===== config.mk =====
export PLATFORM = asap7
export DESIGN_NAME = stick_conditioner
export DESIGN_NICKNAME = d
export VERILOG_FILES = /design/src/rtl/stick_pkg.sv /design/src/rtl/stick_axis.sv /design/src/rtl/stick_conditioner.sv
export SDC_FILE = /design/constraint.sdc
export NUM_CORES = 1
export LEC_CHECK = 0
export ABC_AREA = 1
export BUFFER_PORTS_ARGS = -buffer_cell BUFx2_ASAP7_75t_R
export CAP_MARGIN = 25
export CORE_MARGIN = 0.75
export CORE_UTILIZATION = 60
export CORNER = TC
export DETAILED_ROUTE_END_ITERATION = 10
export HOLD_SLACK_MARGIN = 12.0
export PLACE_DENSITY = 0.85
export SLEW_MARGIN = 20
export SYNTH_ARGS = -nofsm -noshare
export SYNTH_HDL_FRONTEND = slang
export SYNTH_SLANG_ARGS = --single-unit

===== constraint.sdc =====
# times in ps, capacitances in fF
create_clock -name frame_clk -period 1150 [get_ports frame_clk]
set_input_delay 230 -clock frame_clk [delete_from_list [all_inputs] [get_ports frame_clk]]
set_output_delay 230 -clock frame_clk [all_outputs]
set_load 3 [all_outputs]

===== src/rtl/stick_pkg.sv =====
// Shared types and helpers for the analog stick conditioning path.
package stick_pkg;

    typedef enum logic [1:0] {
        CALIB = 2'd0,
        RUN   = 2'd1,
        STALE = 2'd2
    } state_t;

    localparam logic [7:0] STICK_CENTER = 8'd128;

    // Clamp a signed 10-bit result into the unsigned 8-bit stick range.
    function automatic logic [7:0] sat8(input logic signed [9:0] v);
        logic [7:0] r;
        if (v < 10'sd0) begin
            r = '0;
        end else if (v > 10'sd255) begin
            r = '1;
        end else begin
            r = v[7:0];
        end
        return r;
    endfunction

endpackage


===== src/rtl/stick_axis.sv =====
// One stick axis: calibration accumulator, centre register, deadzone/saturate path, output register.
module stick_axis #(
    parameter int unsigned CALIB_FRAMES = 4,
    parameter int unsigned DEADZONE     = 8,
    parameter int unsigned STICK_CENTER = 128
) (
    input  logic       frame_clk,
    input  logic       Reset,
    input  logic [7:0] raw,
    input  logic       acc_clr,
    input  logic       acc_en,
    input  logic       centre_load,
    input  logic       out_en,
    input  logic       force_center,
    output logic [7:0] stick
);
    import stick_pkg::*;

    localparam int unsigned LOG2  = $clog2(CALIB_FRAMES);
    localparam int unsigned ACC_W = 8 + LOG2;
    localparam logic signed [9:0] DZ  = 10'(DEADZONE);
    localparam logic signed [9:0] CTR = 10'(STICK_CENTER);

    logic [ACC_W-1:0] acc_q, acc_d, acc_sum;
    logic [7:0]       centre_q, centre_d;
    logic [7:0]       stick_q, stick_d;
    logic signed [9:0] diff, adj, shifted;

    always_comb begin
        acc_sum  = acc_q + ACC_W'(raw);
        acc_d    = acc_q;
        centre_d = centre_q;
        if (acc_clr) begin
            acc_d = '0;
        end else if (acc_en) begin
            // Final sample goes straight into the centre; the accumulator is left empty.
            if (centre_load) begin
                centre_d = acc_sum[LOG2 +: 8];
                acc_d    = '0;
            end else begin
                acc_d = acc_sum;
            end
        end
    end

    always_comb begin
        diff = $signed({2'b00, raw}) - $signed({2'b00, centre_q});
        if (diff > DZ) begin
            adj = diff - DZ;
        end else if (diff < -DZ) begin
            adj = diff + DZ;
        end else begin
            adj = '0;
        end
        shifted = CTR + adj;

        stick_d = stick_q;
        if (force_center) begin
            stick_d = 8'(STICK_CENTER);
        end else if (out_en) begin
            stick_d = sat8(shifted);
        end
    end

    always_ff @(posedge frame_clk or posedge Reset) begin
        if (Reset) begin
            acc_q    <= '0;
            centre_q <= 8'(STICK_CENTER);
            stick_q  <= 8'(STICK_CENTER);
        end else begin
            acc_q    <= acc_d;
            centre_q <= centre_d;
            stick_q  <= stick_d;
        end
    end

    assign stick = stick_q;

endmodule


===== src/rtl/stick_conditioner.sv =====
// Calibrates, deadzones and saturates raw stick samples; forces neutral when reports go stale.
module stick_conditioner #(
    parameter int unsigned CALIB_FRAMES = 4,
    parameter int unsigned DEADZONE     = 8,
    parameter int unsigned STALE_FRAMES = 8,
    parameter int unsigned STICK_CENTER = 128
) (
    input  logic       frame_clk,
    input  logic       Reset,
    input  logic [7:0] raw_x,
    input  logic [7:0] raw_y,
    input  logic       raw_valid,
    input  logic       recal,
    output logic [7:0] xstick,
    output logic [7:0] ystick,
    output logic       stick_valid,
    output logic       calibrated,
    output logic       stale
);
    import stick_pkg::*;

    localparam int unsigned CNT_W  = $clog2(CALIB_FRAMES) + 1;
    localparam int unsigned MISS_W = $clog2(STALE_FRAMES + 1);

    state_t            state_q, state_d;
    logic [CNT_W-1:0]  cnt_q, cnt_d;
    logic [MISS_W-1:0] miss_q, miss_d;
    logic              stick_valid_q, stick_valid_d;
    logic              calibrated_q, calibrated_d;
    logic              stale_q, stale_d;

    logic acc_clr, acc_en, centre_load, out_en, force_center;

    always_comb begin
        state_d       = state_q;
        cnt_d         = cnt_q;
        miss_d        = miss_q;
        stick_valid_d = 1'b0;
        calibrated_d  = calibrated_q;
        stale_d       = stale_q;
        acc_clr       = 1'b0;
        acc_en        = 1'b0;
        centre_load   = 1'b0;
        out_en        = 1'b0;
        force_center  = 1'b0;

        if (recal) begin
            state_d      = CALIB;
            cnt_d        = '0;
            miss_d       = '0;
            calibrated_d = 1'b0;
            stale_d      = 1'b0;
            acc_clr      = 1'b1;
            force_center = 1'b1;
        end else begin
            unique case (state_q)
                CALIB: begin
                    if (raw_valid) begin
                        acc_en = 1'b1;
                        cnt_d  = cnt_q + CNT_W'(1);
                        if (cnt_q == CNT_W'(CALIB_FRAMES - 1)) begin
                            centre_load  = 1'b1;
                            cnt_d        = '0;
                            miss_d       = '0;
                            calibrated_d = 1'b1;
                            state_d      = RUN;
                        end
                    end
                end
                RUN: begin
                    if (raw_valid) begin
                        out_en        = 1'b1;
                        stick_valid_d = 1'b1;
                        miss_d        = '0;
                    end else begin
                        if (miss_q != MISS_W'(STALE_FRAMES)) begin
                            miss_d = miss_q + MISS_W'(1);
                        end
                        if (miss_q >= MISS_W'(STALE_FRAMES - 1)) begin
                            state_d      = STALE;
                            stale_d      = 1'b1;
                            force_center = 1'b1;
                        end
                    end
                end
                STALE: begin
                    if (raw_valid) begin
                        out_en        = 1'b1;
                        stick_valid_d = 1'b1;
                        stale_d       = 1'b0;
                        miss_d        = '0;
                        state_d       = RUN;
                    end
                end
                default: begin
                    state_d = CALIB;
                end
            endcase
        end
    end

    always_ff @(posedge frame_clk or posedge Reset) begin
        if (Reset) begin
            state_q       <= CALIB;
            cnt_q         <= '0;
            miss_q        <= '0;
            stick_valid_q <= 1'b0;
            calibrated_q  <= 1'b0;
            stale_q       <= 1'b0;
        end else begin
            state_q       <= state_d;
            cnt_q         <= cnt_d;
            miss_q        <= miss_d;
            stick_valid_q <= stick_valid_d;
            calibrated_q  <= calibrated_d;
            stale_q       <= stale_d;
        end
    end

    stick_axis #(
        .CALIB_FRAMES(CALIB_FRAMES),
        .DEADZONE    (DEADZONE),
        .STICK_CENTER(STICK_CENTER)
    ) u_axis_x (
        .frame_clk   (frame_clk),
        .Reset       (Reset),
        .raw         (raw_x),
        .acc_clr     (acc_clr),
        .acc_en      (acc_en),
        .centre_load (centre_load),
        .out_en      (out_en),
        .force_center(force_center),
        .stick       (xstick)
    );

    stick_axis #(
        .CALIB_FRAMES(CALIB_FRAMES),
        .DEADZONE    (DEADZONE),
        .STICK_CENTER(STICK_CENTER)
    ) u_axis_y (
        .frame_clk   (frame_clk),
        .Reset       (Reset),
        .raw         (raw_y),
        .acc_clr     (acc_clr),
        .acc_en      (acc_en),
        .centre_load (centre_load),
        .out_en      (out_en),
        .force_center(force_center),
        .stick       (ystick)
    );

    assign stick_valid = stick_valid_q;
    assign calibrated  = calibrated_q;
    assign stale       = stale_q;

endmodule


==> results of run 1 <==
## sequential cells by signal, indices dropped and copies added, names as in the netlist
| name | count |
|---|---|
| calibrated | 1 |
| cnt_q | 3 |
| miss_q | 4 |
| stale | 1 |
| state_q | 2 |
| stick_valid | 1 |
| u_axis_x.acc_q | 10 |
| u_axis_x.centre_q | 8 |
| u_axis_x.stick | 8 |
| u_axis_y.acc_q | 10 |
| u_axis_y.centre_q | 8 |
| u_axis_y.stick | 8 |
## cells by family (layout without fill, tap and decap cells)
group | count (synthesis) | count (layout) | synth area share, %
and+or+nand+nor | 162 | 162 | 20.4
other | 1 | 64 | 0.0592
DFF | 64 | 64 | 32.8
xor gates and xnor gates | 44 | 44 | 9.61
buffers and inverters | 135 | 172 | 9.14
AOI/OAI and AO/OA | 161 | 161 | 24.3
adders and majority gates | 14 | 14 | 3.67
## worst paths after layout
path | from | end
min in group asynchronous | Reset | u_axis_x.stick[0]$_DFFE_PP0P_
max in group asynchronous | Reset | u_axis_y.centre_q[7]$_DFFE_PP1P_
max | raw_y[0] | u_axis_y.centre_q[7]$_DFFE_PP1P_
max reg2reg | u_axis_y.acc_q[0]$_DFFE_PP0P_ | u_axis_y.centre_q[7]$_DFFE_PP1P_
min reg2reg | stale$_DFFE_PP0P_ | stale$_DFFE_PP0P_
min | stale$_DFFE_PP0P_ | stale$_DFFE_PP0P_
## power groups by stage
stage               Clock [mW]  Combinational [mW]  Sequential [mW]
floorplan                    0               0.295            0.108
global placement             0               0.316            0.112
detailed placement           0               0.322            0.113
CTS                     0.0485               0.322            0.111
global route            0.0504               0.339            0.113
finish                  0.0478               0.321            0.111
## layout make-up
type                    count  area (µm²)  area share, %
multi-input cells         381        42.8           52.2
flip-flops and latches     64        24.3           29.6
inverters                 117        5.21           6.35
repair buffers             39        2.86           3.49
tie cells                  64        2.80           3.41
well taps                  80        2.33           2.85
clock buffers              12        1.37           1.67
clock inverters             4       0.321          0.391
## metrics by stage
| stage | cells | hold WS, ps |
|---|---|---|
| 2_1_floorplan | 644 | 69.0 |
| 3_3_place_gp | 745 | 67.9 |
| 3_5_place_dp | 745 | 68.4 |
| 4_1_cts | 761 | 68.1 |
| 5_1_grt | 761 | 71.0 |
| 6_report | 761 | 68.4 |
## worst reg2reg max path, stage by stage (launching register included)
cell and delay [ps]:
DFFASRHQNx1 65, NOR2x1 23, FAx1 37, INVx1 18, AO22x1 29, OA22x2 27, FAx1 34, INVx1 19
AO22x1 31, OA22x2 27, FAx1 33, NOR2x1 19, XOR2x2 37, AND3x1 24, AO21x1 17
## metal layers
layer  share of wire (%)  vias to the layer above  global-route usage [%]  wire length [µm]
M7                     0                        -                       0                 0
M6                     0                        0                       0                 0
M5                   1.9                        0                    2.42                23
M4                   9.8                       31                    2.17               117
M3                    54                      289                    21.3               643
M2                    34                     2722                    21.5               409
M1                     -                     1951                       -                 -
## layout by cell type (no fill, tap or decap), types with 29 or more instances in the layout
master and count:
TIEHIx1 64, AO21x1 29, BUFx2 39, AOI21x1 37
NAND2x1 62, XOR2x2 36, NOR2x1 65, INVx1 111
OAI21x1 43, DFFASRHQNx1 64
==> impl_summary.txt, run 1 <==
----------------------------------------------------
[Synthesis]
  Most numerous cell types in the synthesized netlist ... 112 x INVx1, 65 x NOR2x1, 64 x DFFASRHQNx1, 62 x NAND2x1, 43 x OAI21x1
  Cell type with the largest total area after synthesis ... DFFASRHQNx1
  Cell types with the largest area share after synthesis ... DFFASRHQNx1 33%, XOR2x2 7.8%, NOR2x1 7.7%
  Share of Yosys cell area claimed by the top area cell type ... approximately 33%
  Sequential element share of the synthesized area ... between 30% and 40%
  Fraction of synthesis flops using an asynchronous set or reset pin ... between 90% and 100%
  Cell area after technology mapping ... roughly 74 µm²
  Flip-flop cell with the highest count after synthesis ... DFFASRHQNx1
  Gate Count Post-Synth ... between 500 and 600
  Count of state elements after synthesis ... 64
  Number of unique standard cell types used by synthesis ... 31
  Synthesized area per cell ... around 0.13 µm²
  Most common cell in the netlist ... INVx1
  Yosys warning total ... 1

[Timing]
  Final worst-path cycle share ... 52.2%
  Total Neg Setup Slack ... 0 ps
  Final worst-path setup slack ... roughly 550 ps
  Endpoints failing setup ... 0
  Final Hold Fails ... 0
  Max Clk Rate ... roughly 1.7 GHz
  Max Transition Viols Final ... 0
  RSZ-0062 raised after global routing ... false
  Maximum clock skew at final layout ... between 3 and 4 ps
  Clock period minus worst slack ... 600 ps
  Least-Margin Pin Slew ... about 230 ps
  Max-Slew Margin vs Limit ... between 20% and 30%

[Outcome]
  Result of the run ... finished clean

[Global routing]
  Global routing usage summed across all routing layers ... under 10%
  First-pass GRT wire length ... between 2 and 2.5 mm
  Via count of the first global-routing pass ... just under 5000
  Total global routing overflow ... 0
  Pin count of the biggest net entering global routing ... 65

[Setup path]
  Crit path arrival time ... about 640 ps
  Type of the worst setup path ... input port to flop
  Levels on crit path ... 16
  Element type at the critical path end ... flop
  Type of element launching the critical path ... input port
  Critical path's slowest cell ... FAx1
  CP bufs+invs ... 4
  Data required time of the critical path ... around 1200 ps
  Cell breakdown of the critical path ... BUFx2 -> INVx1 -> NOR2x1 -> FAx1 -> INVx1 -> AO22x1 -> OA22x2 -> FAx1 -> INVx1 -> AO22x1 -> OA22x2 -> FAx1 -> NOR2x1 -> XOR2x2 -> AND3x1 -> AO21x1
  Kind of cell adding the most delay to the critical path ... compound AO/OA/AOI/OAI gates
  Biggest fanout along the worst timing path ... 5
  Worst stage delay on the critical path ... ~37 ps
  Slack of the worst reg-to-reg path ... 693 ps
  Count of cells along the worst register-to-register path ... 14

[Finish]
  ANT cells ... 0
  Cell area after layout ... ~80 µm²
  Finished Core Util ... between 60% and 70%
  Area Growth Syn to Fin ... 11.0%
  Share of post-route cells with drive strength above 1 ... 20.0%
  Post-layout net count ... ~710
  Layout fillers ... ~600

[Place]
  Worst slack at placement ... roughly 490 ps
  Total cell area at the placement stage ... approximately 80 µm²
  Count of buffers inserted at the top-level ports ... 38
  Routability congestion estimate from global placement ... ~0.59
  HPWL reported at the end of detailed placement ... roughly 960 µm

[Power and ir drop]
  Switching part of the total ... between 40% and 50%
  Total power density per cell area ... roughly 6000 nW/µm²
  Combinational fraction of design power ... 66.9%
  Clock network power share ... about a tenth
  Internal power ... 0.246 mW
  Total power ... 0.480 mW
  Power spent charging and discharging nets ... 0.234 mW
  Max IR drop VDD ... just under 4 mV
  Leak pwr ... ~52 nW
  Register share of total power ... between 20% and 30%

[Hold path]
  Hold Crit Class ... flop to flop
  Cell count of the worst hold path ... 2

[Job]
  Max_cap viols ... 0

[Detailed routing]
  Detailed Route WL ... 1.19 mm
  Vias post-DR ... about 5000
  Count of routing violations after the opening detailed-route iteration ... between 100 and 150
  Detailed Routing Iterations Pass 1 ... 4
  Remaining number of nets flagged by the antenna check after routing ... 0
  Via density ... 6.56
  Post-detailed-route wirelength per cell ... 1.57 µm
  DRC errors left ... 0

[Clock network]
  Inserted Clock Buffers ... 9
  Clock sinks ... 64
  Later-pin clock latency in the skew report ... 63 ps
  Number of setup buffers added after CTS ... 0
  Clock-pin slew on the worst setup and hold paths ... 22 ps
  Number of buffers inserted for hold repair after clock tree synthesis ... 0
  CTS resizes ... 0
  Clock tree from TritonCTS ... built
  Deepest level of the CTS H-tree ... 3
  Cell at the root of the clock tree ... BUFx4
  Clock buffer depth ... 2

[Floorplan]
  CORE AREA ... 120 µm²
  I/O Pins ... 39
  Die height ... 12.6 µm
  Die span in x ... 12.6 µm
  Starting Density ... approximately three fifths
  Floorplan die area ... 159 µm²
  Cell Rows ... 40

----------------------------------------------------
Power figures use the tool's default switching activity.
==> inputs of run 2 (changes only) <==
ABC_AREA = 0   (was 1)
CORE_UTILIZATION = 55   (was 60)
PLACE_DENSITY = 0.83   (was 0.85)
clock period = 520 ps   (was 1150 ps; I/O delays follow)
==> run 2 against run 1 <==
Net effect: combinational power down 14%; area after synthesis decreased by 11%; sequential power increased by 35%; final cell count decreased by 15%; global-route usage down 0.72 points; via count decreased by 12%; critical path type is now flop to flop; core utilization down 5.3 points; clock power is 110% higher; worst hold slack got worse by 18 ps.
==> impl_summary.txt, run 2 <==
----------------------------------------------------
[Setup path]
  Biggest fanout along the worst timing path ... 7
  Element type at the critical path end ... flop
  Slack of the worst reg-to-reg path ... about 66 ps
  Type of element launching the critical path ... flop
  Launch point of the worst reg-to-reg path ... u_axis_y.acc_q[0]$_DFFE_PP0P_
  Crit path arrival time ... roughly 500 ps
  Data required time of the critical path ... between 500 and 600 ps
  Count of cells along the worst register-to-register path ... 15
  Type of the worst setup path ... flop to flop
  Reg-to-reg critical path endpoint ... u_axis_y.centre_q[7]$_DFFE_PP1P_

[Clock network]
  Clock-pin slew on the worst setup and hold paths ... around 20 ps
  Clock tree from TritonCTS ... built
  Inserted Clock Buffers ... 9
  Clock sinks ... between 60 and 70
  Later-pin clock latency in the skew report ... 62 ps
  Deepest level of the CTS H-tree ... 3
  Clock buffer depth ... 2
  Cell at the root of the clock tree ... BUFx4
  CTS resizes ... 0
  Number of setup buffers added after CTS ... 0
  Number of buffers inserted for hold repair after clock tree synthesis ... 0

[Power and ir drop]
  Total power density per cell area ... between 7000 and 8000 nW/µm²
  Leak pwr ... 53.6 nW
  Total power ... ~0.53 mW
  Max IR drop VDD ... approximately 4.2 mV

[Finish]
  Layout fillers ... 600
  Area Growth Syn to Fin ... 13.3%
  Largest registers in the final layout ... u_axis_x.acc_q (10), u_axis_y.acc_q (10)
  Storage element area ... between 20 and 25 µm²
  Post-layout net count ... 596
  Non-Filler Instances ... 648
  Finished Core Util ... a little over three fifths
  Share of post-route cells with drive strength above 1 ... 37.5%
  Area of combinational cells with multiple inputs ... 36.9 µm²
  ANT cells ... 0
  Leading cell types in the layout, fill and taps excluded ... 64 x INVx1, 64 x DFFASRHQNx1, 64 x TIEHIx1
  Cell area after layout ... about 75 µm²

[Global routing]
  Total global routing overflow ... 0
  First-pass GRT wire length ... between 1.5 and 2 mm
  Via count of the first global-routing pass ... 4166
  Global routing usage summed across all routing layers ... under 10%
  Pin count of the biggest net entering global routing ... 53

[Synthesis]
  Flip-flop cell with the highest count after synthesis ... DFFASRHQNx1
  Synthesized area per cell ... between 0.1 and 0.15 µm²
  Gate Count Post-Synth ... about 470
  Cell type with the largest total area after synthesis ... DFFASRHQNx1
  Fraction of synthesis flops using an asynchronous set or reset pin ... 100%
  Cell area after technology mapping ... ~66 µm²
  Most common cell in the netlist ... INVx1
  Yosys warning total ... 1
  Number of unique standard cell types used by synthesis ... 37
  Sequential element share of the synthesized area ... between 30% and 40%
  Count of state elements after synthesis ... 64
  Most numerous cell types in the synthesized netlist ... 65 x INVx1, 64 x DFFASRHQNx1, 30 x AND2x2, 30 x AO21x1
  Cell types with the largest area share after synthesis ... DFFASRHQNx1 37%, XOR2x2 6.1%, XNOR2x2 4.6%
  Share of Yosys cell area claimed by the top area cell type ... a little under two fifths

[Outcome]
  Result of the run ... finished clean

[Timing]
  RSZ-0062 raised after global routing ... false
  Clock period minus worst slack ... 454 ps
  Max-Slew Margin vs Limit ... between 40% and 50%
  Final worst-path cycle share ... just under 90%
  Max Transition Viols Final ... 0
  Endpoints failing setup ... 0
  Total Neg Setup Slack ... 0 ps
  Least-Margin Pin Slew ... between 150 and 200 ps
  Final Hold Fails ... 0
  Maximum clock skew at final layout ... between 4 and 5 ps
  Max Clk Rate ... about 2.2 GHz

[Floorplan]
  I/O Pins ... 39
  Starting Density ... 55.9%
  CORE AREA ... between 100 and 150 µm²
  Die height ... between 10 and 15 µm
  Cell Rows ... 40
  Floorplan die area ... 155 µm²
  Die span in x ... ~12 µm

[Place]
  Total cell area at the placement stage ... 72.5 µm²
  HPWL reported at the end of detailed placement ... 847 µm
  Routability congestion estimate from global placement ... roughly 0.56
  Cell Count Post-Placement ... ~630
  Count of buffers inserted at the top-level ports ... 38

[Detailed routing]
  Via density ... approximately 7
  Detailed Route WL ... 1.09 mm
  Post-detailed-route wirelength per cell ... 1.68 µm
  Vias post-DR ... 4406
  Count of routing violations after the opening detailed-route iteration ... between 100 and 150
  DRC errors left ... 0
  Detailed Routing Iterations Pass 1 ... 3
  Remaining number of nets flagged by the antenna check after routing ... 0

[Job]
  Max_cap viols ... 0

[Hold path]
  Hold Crit Class ... input port to async pin

----------------------------------------------------
[run 2: cell types whose count changed after synthesis, moves of 11 or more]
cell     before  now
INVx1       112   65
AND2x2        4   30
AO32x1       19    6
OA211x2       0   13
AOI21x1      37   11
OAI21x1      43   17
NAND2x1      62   20
OR2x2         0   12
XNOR2x2       5   19
XOR2x2       36   25
OR3x1         5   16
MAJx2         2   15
NOR2x1       65   10
[run 2: per-stage QoR]
stage	hold slack (ps)	setup slack, ps
global placement	56.3	23.6
global route	50.3	51.6
finish	50.6	66.1
detailed placement	57.1	17.3
floorplan	54.8	47.0
CTS	56.7	64.5
[run 2: cell type report]
cell class              instances  share of cell area [%]
flip-flops and latches         64                    32.5
inverters                      65                    3.83
well taps                      80                    3.13
clock buffers                  13                    1.94
repair buffers                 46                    5.12
multi-input cells             314                    49.5
tie cells                      64                    3.75
clock inverters                 2                   0.215
[run 2: worst max-delay path by stage]
stage	to	from	slack, ps	cells after the start
2_1_floorplan	u_axis_x.centre_q[7]$_DFFE_PP1P_	raw_x[0]	47	14
3_3_place_gp	u_axis_y.centre_q[7]$_DFFE_PP1P_	raw_y[0]	24	15
3_5_place_dp	u_axis_y.centre_q[5]$_DFFE_PP0P_	raw_y[0]	17	13
4_1_cts	u_axis_y.centre_q[7]$_DFFE_PP1P_	u_axis_y.acc_q[0]$_DFFE_PP0P_	65	15
5_1_grt	u_axis_y.centre_q[5]$_DFFE_PP0P_	u_axis_y.acc_q[0]$_DFFE_PP0P_	52	13
6_report	u_axis_y.centre_q[7]$_DFFE_PP1P_	u_axis_y.acc_q[0]$_DFFE_PP0P_	66	15
[run 2: worst max-delay path, cell delays in order (launching register included)]
cell and delay (ps):
DFFASRHQNx1 61, INVx1 13, AND2x2 24, FAx1 32, INVx1 17, MAJx2 30
MAJx2 29, FAx1 33, INVx1 19, MAJx2 33, MAJx2 30, FAx1 21
BUFx3 31, OR3x1 20, AND3x1 25, AO21x1 17
[run 2: routing by layer]
| metal | share of wire, % | up-vias | wire (µm) | track usage [%] |
|---|---|---|---|---|
| M7 | 0 | - | 0 | 0 |
| M6 | 0 | 0 | 0 | 0 |
| M5 | 2.3 | 0 | 25 | 2.29 |
| M4 | 9.4 | 31 | 102 | 2.32 |
| M3 | 53 | 206 | 581 | 19.5 |
| M2 | 35 | 2493 | 379 | 20.0 |
| M1 | - | 1676 | - | - |
[run 2: kinds of logic after synthesis]
| family | Yosys count | synth area share [%] |
|---|---|---|
| buffers and inverters | 87 | 6.98 |
| adder cells (fa/ha/maj) | 28 | 6.93 |
| AND/OR/NAND/NOR | 107 | 14.7 |
| flip-flops | 64 | 36.9 |
| XOR/XNOR | 46 | 11.3 |
| AO/OA/AOI/OAI | 133 | 23.2 |
| other | 1 | 0.0665 |
[run 2: power breakdown]
group	switching [mW]	internal [mW]
registers	0.0236	0.126
logic	0.125	0.150
clock network	0.0510	0.0508
total	0.199	0.327
==> inputs of run 3 (changes only) <==
ABC_AREA = 1   (was 0)
CORE_UTILIZATION = 56   (was 55)
PLACE_DENSITY = 0.84   (was 0.83)
==> run 3 against run 2 <==
Net effect: critical path depth is 1 higher; non-clock buffer count is 1 higher; global-route usage is 0.30 points higher; largest cell class unchanged; design area is 12% higher; clock skew is 0.18 ps lower; maximum frequency is 0.56% higher; clock-buffer cell count is 2 higher.
==> impl_summary.txt, run 3 (synthesis gave the netlist of run 1 again) <==
----------------------------------------------------
[Detailed routing]
  Count of routing violations after the opening detailed-route iteration ... 63
  DRC errors left ... 0
  Detailed Route WL ... between 1 and 1.5 mm
  Via density ... roughly 6.4
  Remaining number of nets flagged by the antenna check after routing ... 0
  Detailed Routing Iterations Pass 1 ... 4
  Vias post-DR ... 4955
  Post-detailed-route wirelength per cell ... about 1.6 µm

[Finish]
  Finished Core Util ... between 60% and 70%
  Cell area after layout ... between 80 and 90 µm²
  Post-layout net count ... just over 700
  Area Growth Syn to Fin ... 12.9%
  Share of post-route cells with drive strength above 1 ... approximately a fifth
  ANT cells ... 0
  Largest registers in the final layout ... u_axis_x.acc_q (10), u_axis_y.acc_q (10)
  Leading cell types in the layout, fill and taps excluded ... 111 x INVx1, 65 x NOR2x1, 64 x DFFASRHQNx1, 64 x TIEHIx1, 62 x NAND2x1
  Most common cell after layout, fill and taps aside ... INVx1

[Clock network]
  CTS resizes ... 0
  Inserted Clock Buffers ... 9
  Later-pin clock latency in the skew report ... 63 ps
  Clock-pin slew on the worst setup and hold paths ... 20 ps
  Number of buffers inserted for hold repair after clock tree synthesis ... 0
  Cell at the root of the clock tree ... BUFx4
  Clock sinks ... 64
  Clock buffer depth ... 2
  Clock tree from TritonCTS ... built
  Deepest level of the CTS H-tree ... 3
  Number of setup buffers added after CTS ... 0

[Place]
  Count of buffers inserted at the top-level ports ... 38
  Routability congestion estimate from global placement ... 0.564
  HPWL reported at the end of detailed placement ... around 980 µm
  Total cell area at the placement stage ... 80.9 µm²
  Worst slack at placement ... about 5.5 ps

[Setup path]
  Biggest fanout along the worst timing path ... 2
  Cell breakdown of the critical path ... BUFx2 -> INVx1 -> NOR2x1 -> FAx1 -> INVx1 -> AO22x1 -> OA22x2 -> FAx1 -> INVx1 -> AO22x1 -> OA22x2 -> FAx1 -> NOR2x1 -> XOR2x2 -> AND3x1 -> AO21x1
  Worst stage delay on the critical path ... roughly 38 ps
  Type of element launching the critical path ... input port
  Critical path's slowest cell ... FAx1
  Data required time of the critical path ... about 560 ps
  Element type at the critical path end ... flop
  Crit path arrival time ... 495 ps
  Type of the worst setup path ... input port to flop

[Timing]
  Endpoints failing setup ... 0
  Total Neg Setup Slack ... 0 ps
  Final Hold Fails ... 0
  Clock period minus worst slack ... around 450 ps
  Maximum clock skew at final layout ... 4.37 ps
  Least-Margin Pin Slew ... around 130 ps
  RSZ-0062 raised after global routing ... false
  Max Clk Rate ... around 2.2 GHz
  Max Transition Viols Final ... 0
  Final worst-path cycle share ... between 80% and 90%
  Final worst-path setup slack ... 68.7 ps
  Max-Slew Margin vs Limit ... between 50% and 60%

[Global routing]
  First-pass GRT wire length ... 2.05 mm
  Total global routing overflow ... 0
  Global routing usage summed across all routing layers ... under 10%
  Via count of the first global-routing pass ... 4757
  Pin count of the biggest net entering global routing ... 53

[Hold path]
  Hold Crit Class ... input port to async pin

[Outcome]
  Result of the run ... finished clean

[Floorplan]
  Cell Rows ... between 40 and 50
  Floorplan die area ... ~170 µm²
  CORE AREA ... 130 µm²
  I/O Pins ... 39
  Die span in x ... between 10 and 15 µm
  Die height ... between 10 and 15 µm
  Starting Density ... a little under three fifths

[Power and ir drop]
  Leak pwr ... around 54 nW
  Total power density per cell area ... ~13000 nW/µm²
  Max IR drop VDD ... approximately 4.4 mV

[Job]
  Max_cap viols ... 0

----------------------------------------------------
==> run 3: cell count changes in the layout (fill, tap and decap cells not counted), sizes merged, moves of 14 or more <==
| cell | before | now |
|---|---|---|
| INV | 67 | 118 |
| XOR2 | 25 | 39 |
| XNOR2 | 21 | 5 |
| AOI21 | 11 | 37 |
| NAND2 | 20 | 64 |
| OAI21 | 17 | 43 |
| NOR2 | 10 | 67 |
| AND2 | 30 | 4 |
| MAJ | 16 | 2 |
==> run 3: critical path, delay by kind of cell <==
family | cells | cell delay [ps]
adder cells (fa/ha/maj) | 3 | 97
buffers and inverters | 4 | 66
XOR/XNOR | 1 | 37
AO/OA/AOI/OAI | 5 | 128
AND/OR/NAND/NOR | 3 | 61
==> run 3: area by class of cell <==
cell class	count	area [µm²]
multi-input combinational	381	42.8
tie	64	2.80
timing repair buffer	47	3.97
tap	84	2.45
sequential	64	24.3
clock inverter	1	0.0729
clock buffer	15	1.82
inverter	117	5.21
fill	640	46.4
==> run 3: final timing paths <==
kind / from / to / slack [ps] / cells after the start
hold reg to reg: stale$_DFFE_PP0P_ / stale$_DFFE_PP0P_ / 70 / 2
hold / removal: Reset / u_axis_y.stick[0]$_DFFE_PP0P_ / 45 / 2
setup reg to reg: u_axis_y.acc_q[0]$_DFFE_PP0P_ / u_axis_y.centre_q[7]$_DFFE_PP1P_ / 74 / 14
min in group frame_clk: stale$_DFFE_PP0P_ / stale$_DFFE_PP0P_ / 70 / 2
setup / recovery: raw_y[0] / u_axis_y.centre_q[7]$_DFFE_PP1P_ / 69 / 16
max in group asynchronous: Reset / u_axis_y.centre_q[2]$_DFFE_PP0P_ / 349 / 5
==> run 3: routing by layer <==
metal / part of all wire, % / GRT usage, % / routed length, µm
M2: 34 / 19.6 / 415
M3: 56 / 21.1 / 678
M4: 8.6 / 2.74 / 105
M5: 1.6 / 1.85 / 20
M6: 0 / 0 / 0
M7: 0 / 0 / 0
==> run 3: power breakdown <==
group / switching, mW / internal, mW / total [mW]
registers: 0.0512 / 0.194 / 0.246
clock network: 0.0501 / 0.0642 / 0.114
logic: 0.413 / 0.304 / 0.716
total: 0.514 / 0.562 / 1.08
==> run 3: through the flow <==
stage / hold WS, ps / power [mW] / cells
final: 44.8 / 1.08 / 773
after global routing: 42.3 / 1.12 / 773
after CTS: 71.0 / 1.08 / 771
after detailed placement: 71.2 / 0.965 / 755
after global placement: 67.9 / 0.951 / 755
after floorplan: 69.0 / 0.893 / 644
